<file path="src/rtl/mmio_arbiter_2x1.sv">
// Two-master, single-slave uncached MMIO arbiter with round-robin priority.
// It keeps one transaction in flight and returns each response to the master that issued it.
module mmio_arbiter_2x1 #(
  parameter int FIRST_PRIO = 0
) (
  input  logic        clock,
  input  logic        reset,

  output logic        in0_req_ready,
  input  logic        in0_req_valid,
  input  logic [31:0] in0_req_bits_addr,
  input  logic [31:0] in0_req_bits_data,
  input  logic        in0_req_bits_func,
  input  logic [3:0]  in0_req_bits_wstrb,
  input  logic        in0_resp_ready,
  output logic        in0_resp_valid,
  output logic [31:0] in0_resp_bits_data,

  output logic        in1_req_ready,
  input  logic        in1_req_valid,
  input  logic [31:0] in1_req_bits_addr,
  input  logic [31:0] in1_req_bits_data,
  input  logic        in1_req_bits_func,
  input  logic [3:0]  in1_req_bits_wstrb,
  input  logic        in1_resp_ready,
  output logic        in1_resp_valid,
  output logic [31:0] in1_resp_bits_data,

  input  logic        out_req_ready,
  output logic        out_req_valid,
  output logic [31:0] out_req_bits_addr,
  output logic [31:0] out_req_bits_data,
  output logic        out_req_bits_func,
  output logic [3:0]  out_req_bits_wstrb,
  output logic        out_resp_ready,
  input  logic        out_resp_valid,
  input  logic [31:0] out_resp_bits_data
);

  typedef enum logic [1:0] {IDLE, REQ, WAIT, RESP} state_e;

  state_e      state_q, state_d;
  logic        prio_q, prio_d;
  logic        owner_q, owner_d;
  logic [31:0] addr_q, addr_d;
  logic [31:0] wdata_q, wdata_d;
  logic        func_q, func_d;
  logic [3:0]  wstrb_q, wstrb_d;
  logic [31:0] rdata_q, rdata_d;

  logic [1:0]  req_vld;
  logic        grant_vld;
  logic        grant_idx;

  assign req_vld = {in1_req_valid, in0_req_valid};

  always_comb begin
    grant_vld = 1'b0;
    grant_idx = prio_q;
    if (req_vld[prio_q]) begin
      grant_vld = 1'b1;
      grant_idx = prio_q;
    end else if (req_vld[~prio_q]) begin
      grant_vld = 1'b1;
      grant_idx = ~prio_q;
    end
  end

  always_comb begin
    state_d        = state_q;
    prio_d         = prio_q;
    owner_d        = owner_q;
    addr_d         = addr_q;
    wdata_d        = wdata_q;
    func_d         = func_q;
    wstrb_d        = wstrb_q;
    rdata_d        = rdata_q;
    in0_req_ready  = 1'b0;
    in1_req_ready  = 1'b0;
    in0_resp_valid = 1'b0;
    in1_resp_valid = 1'b0;
    out_req_valid  = 1'b0;
    out_resp_ready = 1'b0;

    unique case (state_q)
      IDLE: begin
        if (grant_vld) begin
          in0_req_ready = ~grant_idx;
          in1_req_ready = grant_idx;
          owner_d       = grant_idx;
          addr_d        = grant_idx ? in1_req_bits_addr  : in0_req_bits_addr;
          wdata_d       = grant_idx ? in1_req_bits_data  : in0_req_bits_data;
          func_d        = grant_idx ? in1_req_bits_func  : in0_req_bits_func;
          wstrb_d       = grant_idx ? in1_req_bits_wstrb : in0_req_bits_wstrb;
          state_d       = REQ;
        end
      end
      REQ: begin
        out_req_valid = 1'b1;
        if (out_req_ready) state_d = WAIT;
      end
      WAIT: begin
        out_resp_ready = 1'b1;
        if (out_resp_valid) begin
          rdata_d = out_resp_bits_data;
          state_d = RESP;
        end
      end
      RESP: begin
        in0_resp_valid = ~owner_q;
        in1_resp_valid = owner_q;
        if (owner_q ? in1_resp_ready : in0_resp_ready) begin
          prio_d  = ~owner_q;
          state_d = IDLE;
        end
      end
      default: state_d = IDLE;
    endcase

    // Reset is synchronous, so handshake outputs are masked to stay quiet while it is held.
    if (!reset) begin
      in0_req_ready  = 1'b0;
      in1_req_ready  = 1'b0;
      in0_resp_valid = 1'b0;
      in1_resp_valid = 1'b0;
      out_req_valid  = 1'b0;
      out_resp_ready = 1'b0;
    end
  end

  always_ff @(posedge clock) begin
    if (!reset) begin
      state_q <= IDLE;
      prio_q  <= 1'(FIRST_PRIO);
      owner_q <= 1'b0;
    end else begin
      state_q <= state_d;
      prio_q  <= prio_d;
      owner_q <= owner_d;
    end
  end

  always_ff @(posedge clock) begin
    addr_q  <= addr_d;
    wdata_q <= wdata_d;
    func_q  <= func_d;
    wstrb_q <= wstrb_d;
    rdata_q <= rdata_d;
  end

  assign out_req_bits_addr  = addr_q;
  assign out_req_bits_data  = wdata_q;
  assign out_req_bits_func  = func_q;
  assign out_req_bits_wstrb = wstrb_q;
  assign in0_resp_bits_data = rdata_q;
  assign in1_resp_bits_data = rdata_q;

endmodule

</file>
<file path="config.mk">
export PLATFORM = ihp-sg13g2
export DESIGN_NAME = mmio_arbiter_2x1
export DESIGN_NICKNAME = d
export VERILOG_FILES = /design/src/rtl/mmio_arbiter_2x1.sv
export SDC_FILE = /design/constraint.sdc
export NUM_CORES = 1
export LEC_CHECK = 0
export ABC_CLOCK_PERIOD_IN_PS = 1490
export BUFFER_PORTS_ARGS = -buffer_cell sg13g2_buf_2
export CORE_ASPECT_RATIO = 0.5
export CORE_UTILIZATION = 28
export CTS_CLUSTER_DIAMETER = 40
export CTS_CLUSTER_SIZE = 7
export DETAILED_ROUTE_END_ITERATION = 12
export GPL_TIMING_DRIVEN = 1
export PLACE_DENSITY = 0.59
export SLEW_MARGIN = 20
export SYNTH_ARGS = -nofsm -noshare
export SYNTH_HDL_FRONTEND = slang
export SYNTH_SLANG_ARGS = --single-unit
</file>
<file path="constraint.sdc">
create_clock -name clock -period 1.49 [get_ports clock]
set_input_delay 0 -clock clock [delete_from_list [all_inputs] [get_ports clock]]
set_output_delay 0 -clock clock [all_outputs]
set_load 0.05 [all_outputs]
</file>
==> qor.txt, run 1 <==
Site row count: 33
Final hold violation count: 0
Antenna diodes: 0
Initial antenna violation count: 0
Failing checks: fanout limit
Leak: 1130 nW
Resized Gates After CTS: 0
TAP cells: 0
Mapped cell area: 9100 um2
GR Util All Layers: 8.16%
CTS clk-pin slew, worst paths: 0.03 ns
Most common cell after layout, fill and taps aside: buf_2
Initial core utilization: 28.7%
First-pass GRT wire length: 43.3 mm
R2R setup slack: 0.20 ns
Largest area contributor in the netlist: dfrbpq_1
Pwr dens: 746 nW/um2
Yosys reg bits: 105
Routability Congestion: 0.500
Skew-Pair Late Insertion Delay: 0.30 ns
Ys Warns: 1
Status: finished, violations left
Core region area: 31700 um2
Initial drt markers: 482
Most frequent cells in the layout: 324 x buf_2, 176 x dlygate4sd3_1, 105 x dfrbpq_1, 105 x tiehi, 81 x inv_1
Setup-failing EPs final: 0
Syn Inst Count: 519
CP Max Fanout: 8
Fin crit period: 1.32 ns
Vias in the first global route: 5614
Slew margin rel.: 76.3%
Pins over their fanout limit: 1
Cell variety after synth: 27
MaxCap Viol Count: 0
CTS tree: built
Final period util: 88.6%
Top post-synthesis cells by area: dfrbpq_1 57%, a22oi_1 8.3%, a21oi_1 6.6%
H-tree Lvls: 4
Die Y: 162 um
Worst Setup Path Type: input port to register
ANT nets after route: 0
Worst-Margin Slew: 0.594 ns
WL final: 30.3 mm
Largest net degree at the start of global routing: 17
Place WS: 0.218 ns
Placed cells: 934
Routed len/inst: 26.8 um
Post-synth top area share: 56.5%
Die Area: 47100 um2
Design Power: 12.1 mW
Via count: 5716
Final hold slack: 0.0239 ns
FMAX: 758 MHz
Die W: 290 um
Layout cell share with drive strength beyond 1: 31.8%
Worst-case clock buffer depth: 2
P&R area growth vs syn: 78.4%
Pins Over Slew Limit: 0
# IOs: 317
Fin nets: 1307
Num CTS Buffers: 17
Worst vdd ir: 17100 uV
DRT Pass-1 Iters: 4
Final setup TNS: 0 ns
Post-CTS Repair Setup Buffers: 0
Final cell count without fillers: 1134
Drt drc: 0
Final instance area: 16200 um2
Worst Path Required: 1.66 ns
Vias per cell: 5.04
Final worst slack: 0.170 ns
CTS root buf: buf_8
Worst hold path class: input port to register
Post-DP Area: 12600 um2
Grt total ovfl: 0
Startpoint Class: input port
Post-DP HPWL: 22.7 mm
Worst EP arrival: 1.49 ns
Fillers: 1751
Final Core Density: 51.2%
Clock sink total: 105
Mean Syn Cell Area: 17.5 um2
RSZ-0062 raised after global routing: no
Worst Clk Skew: 0.00397 ns
Crit end category: register
Sequential share of the synthesized area: 56.5%
I/O Buffers: 316
-- worst max-delay path: stages --
cell           delay (ns)
dlygate4sd3_1        0.37
buf_2                0.11
o21ai_1              0.48
buf_8                0.21
buf_2                0.12
buf_1                0.10
a22oi_1              0.08
-- layout make-up --
type / instances / area (um2) / area share [%]
clock inverters: 7 / 38.1 / 0.235
clock buffers: 17 / 749 / 4.62
tie cells: 105 / 762 / 4.69
multi-input cells: 272 / 2840 / 17.5
inverters: 74 / 403 / 2.48
flip-flops and latches: 105 / 5140 / 31.7
repair buffers: 554 / 6300 / 38.8
-- what timing repair did --
item / CTS / global route
hold endpoints to repair: 105 / 0
setup endpoints to repair: 0 / 0
hold buffers: 176 / 0
-- cells by family after synthesis --
family	count (synthesis)	synth area share, %
AO/OA/AOI/OAI	148	16.8
buffers and inverters	141	12.2
flip-flops	105	56.5
multiplexers	33	6.58
other	1	0.0798
AND/OR/NAND/NOR	91	7.80
-- worst paths after layout --
path | startpoint | end | depth (start not counted)
worst min-delay path | in1_req_valid | owner_q | 5
worst max register to register | state_q[0] | out_req_bits_addr[28] | 6
worst min register to register | out_req_bits_addr[24] | out_req_bits_addr[24] | 2
worst max-delay path | in0_req_valid | out_req_bits_addr[28] | 7
-- registers in the layout, indices dropped and copies added (netlist names) --
signal              flops
in0_resp_bits_data     32
out_req_bits_addr      32
out_req_bits_data      32
out_req_bits_func       1
out_req_bits_wstrb      4
owner_q                 1
prio_q                  1
state_q                 2
-- Yosys cell counts --
| library cell | count |
|---|---|
| a21o_1 | 1 |
| tiehi | 1 |
| and3_1 | 1 |
| nor2_1 | 3 |
| dfrbpq_1 | 105 |
| inv_1 | 74 |
| nand2b_1 | 1 |
| buf_8 | 5 |
| or3_1 | 1 |
| a21oi_2 | 10 |
| mux2_1 | 33 |
| buf_4 | 10 |
| a22oi_1 | 70 |
| buf_16 | 1 |
| buf_2 | 17 |
| nor2b_1 | 2 |
| nand2_2 | 1 |
| o21ai_1 | 1 |
| a21oi_1 | 66 |
| buf_1 | 34 |
| nand3_1 | 2 |
| nor3_1 | 4 |
| nand2_1 | 72 |
| nor2b_2 | 1 |
| and4_1 | 1 |
| and2_1 | 1 |
| nor2_2 | 1 |
-- power by group --
group / switching [mW] / internal, mW / total, mW
Sequential: 0.356 / 4.86 / 5.21
Clock: 0.861 / 1.62 / 2.48
Combinational: 2.95 / 1.47 / 4.42
-- routing by layer --
layer	routed length (um)	vias up	global-route usage, %
Metal1	-	2917	-
Metal3	8120	230	8.25
Metal2	20500	2569	26.2
Metal5	0	-	0
Metal4	1710	0	0.554
Power figures use the tool's default switching activity.
==> run 2: changes to the inputs <==
ABC_CLOCK_PERIOD_IN_PS = 1060   (was 1490)
CORE_MARGIN = 18   (was unset)
PLACE_DENSITY = 0.61   (was 0.59)
clock period = 1.06 ns   (was 1.49 ns; I/O delays follow)
==> qor.txt, run 2 (same netlist as run 1, synthesis figures left out) <==
Status: finished, violations left
Failing checks: fanout limit
Post-DP Area: 12700 um2 (+1.1%)
Worst vdd ir: 22600 uV (+32%)
Pins Over Slew Limit: 0 (unchanged)
Initial core utilization: 28.7% (unchanged)
Die Area: 47600 um2 (+0.96%)
Skew-Pair Late Insertion Delay: 0.29 ns (about the same)
Final hold slack: 0.0140 ns (-0.00991 ns)
TAP cells: 0 (unchanged)
Fin crit period: 1.01 ns
Slew margin rel.: 91.5% (+15 points)
Most common cell after layout, fill and taps aside: buf_2
Setup-failing EPs final: 0 (unchanged)
Vias in the first global route: 5856 (+4.3%)
Worst-Margin Slew: 0.212 ns (-0.382 ns)
Final Core Density: 51.7% (+0.53 points)
Worst hold path class: input port to register
Site row count: 33 (unchanged)
CP Max Fanout: 5 (-3)
Startpoint Class: register
GR Util All Layers: 8.49% (+0.33 points)
DRT Pass-1 Iters: 5 (+1)
# IOs: 317 (unchanged)
CTS tree: built
Num CTS Buffers: 17 (unchanged)
Grt total ovfl: 0 (unchanged)
Worst-case clock buffer depth: 2 (unchanged)
Clock sink total: 105 (unchanged)
Crit end category: output pin
Worst Clk Skew: 0.00445 ns (+0.000473 ns)
Initial drt markers: 419 (-13%)
Worst Path Required: 1.06 ns (-0.60 ns)
ANT nets after route: 0 (unchanged)
Antenna diodes: 0 (unchanged)
Initial antenna violation count: 0 (unchanged)
MaxCap Viol Count: 0 (unchanged)
Pwr dens: 1040 nW/um2 (+40%)
Fin nets: 1313 (+0.46%)
Core region area: 31700 um2 (unchanged)
Final period util: 95.5%
Most frequent cells in the layout: 333 x buf_2, 175 x dlygate4sd3_1, 105 x tiehi
P&R area growth vs syn: 80.3%
Die W: 291 um (+0.34%)
H-tree Lvls: 4 (unchanged)
Worst EP arrival: 1.01 ns (-0.48 ns)
Final instance area: 16400 um2 (+1.0%)
Worst Setup Path Type: register to output pin
Routability Congestion: 0.497 (-0.58%)
Routed len/inst: 27.9 um (+4.2%)
Layout cell share with drive strength beyond 1: 33.5% (+1.7 points)
Drt drc: 0 (unchanged)
Vias per cell: 5.18 (+2.8%)
CTS clk-pin slew, worst paths: 0.03 ns (about the same)
Pins over their fanout limit: 1 (unchanged)
WL final: 31.8 mm (+4.7%)
Final hold violation count: 0 (unchanged)
Die Y: 163 um (+0.62%)
Largest net degree at the start of global routing: 17 (unchanged)
Leak: 1120 nW (-0.16%)
Post-DP HPWL: 23.1 mm (+1.6%)
I/O Buffers: 316 (unchanged)
FMAX: 988 MHz
First-pass GRT wire length: 45.4 mm (+4.7%)
CTS root buf: buf_8
Via count: 5907 (+3.3%)
==> run 2: changes by cell type in the layout (fill, tap and decap cells not counted), sizes merged <==
cell and delta:
buf +7, dlygate4sd3 -1
==> run 2: final cells by class <==
class | instances | area, um2
clock inverter | 7 | 38.1
clock buffer | 17 | 749
multi-input combinational | 272 | 2840
inverter | 74 | 403
fill | 1724 | 15300
tie | 105 | 762
timing repair buffer | 560 | 6460
sequential | 105 | 5150
==> run 2: worst paths after layout <==
| path | from | to | slack, ns | depth (start not counted) |
|---|---|---|---|---|
| min reg2reg | out_req_bits_addr[1] | out_req_bits_addr[1] | 0.30 | 2 |
| min | in0_req_valid | owner_q | 0.01 | 4 |
| max | state_q[1] | in0_resp_valid | 0.05 | 4 |
| max reg2reg | prio_q | out_req_bits_addr[21] | 0.07 | 5 |
==> run 2: timing repair <==
action | in CTS | in global routing
resized for setup | 2 | 8
pin swaps | 0 | 1
setup endpoints to repair | 2 | 7
endpoints found under the hold margin | 105 | 0
setup buffers | 0 | 2
hold buffers | 176 | 0
==> run 2: critical path, cell delays in order, from the launching register on <==
cell      delay (ns)
dfrbpq_2        0.19
buf_1           0.13
nand2_2         0.09
nor3_1          0.13
buf_4           0.17
==> run 2: per-stage QoR <==
step           std cells  setup WS (ns)  power [mW]  TNS, ns
6_report            1140         0.0480        17.1        0
5_1_grt             1140        -0.0111        17.7  -0.0163
4_1_cts             1139         0.0111        17.1        0
3_5_place_dp         939         0.0843        13.1        0
3_3_place_gp         939          0.134        13.1        0
2_1_floorplan        623          0.166        11.3        0
==> run 2: where the power goes <==
group / switching, mW / internal [mW]
clock: 1.21 / 2.28
sequential: 0.494 / 6.83
combinational: 4.21 / 2.08
==> run 2: per-layer routing <==
metal   up-vias  track usage (%)  routed length, um
Metal2     2701             26.0              20000
Metal5        -                0                 71
Metal1     2925                -                  -
Metal4        4             1.77               3020
Metal3      277             8.68               8670
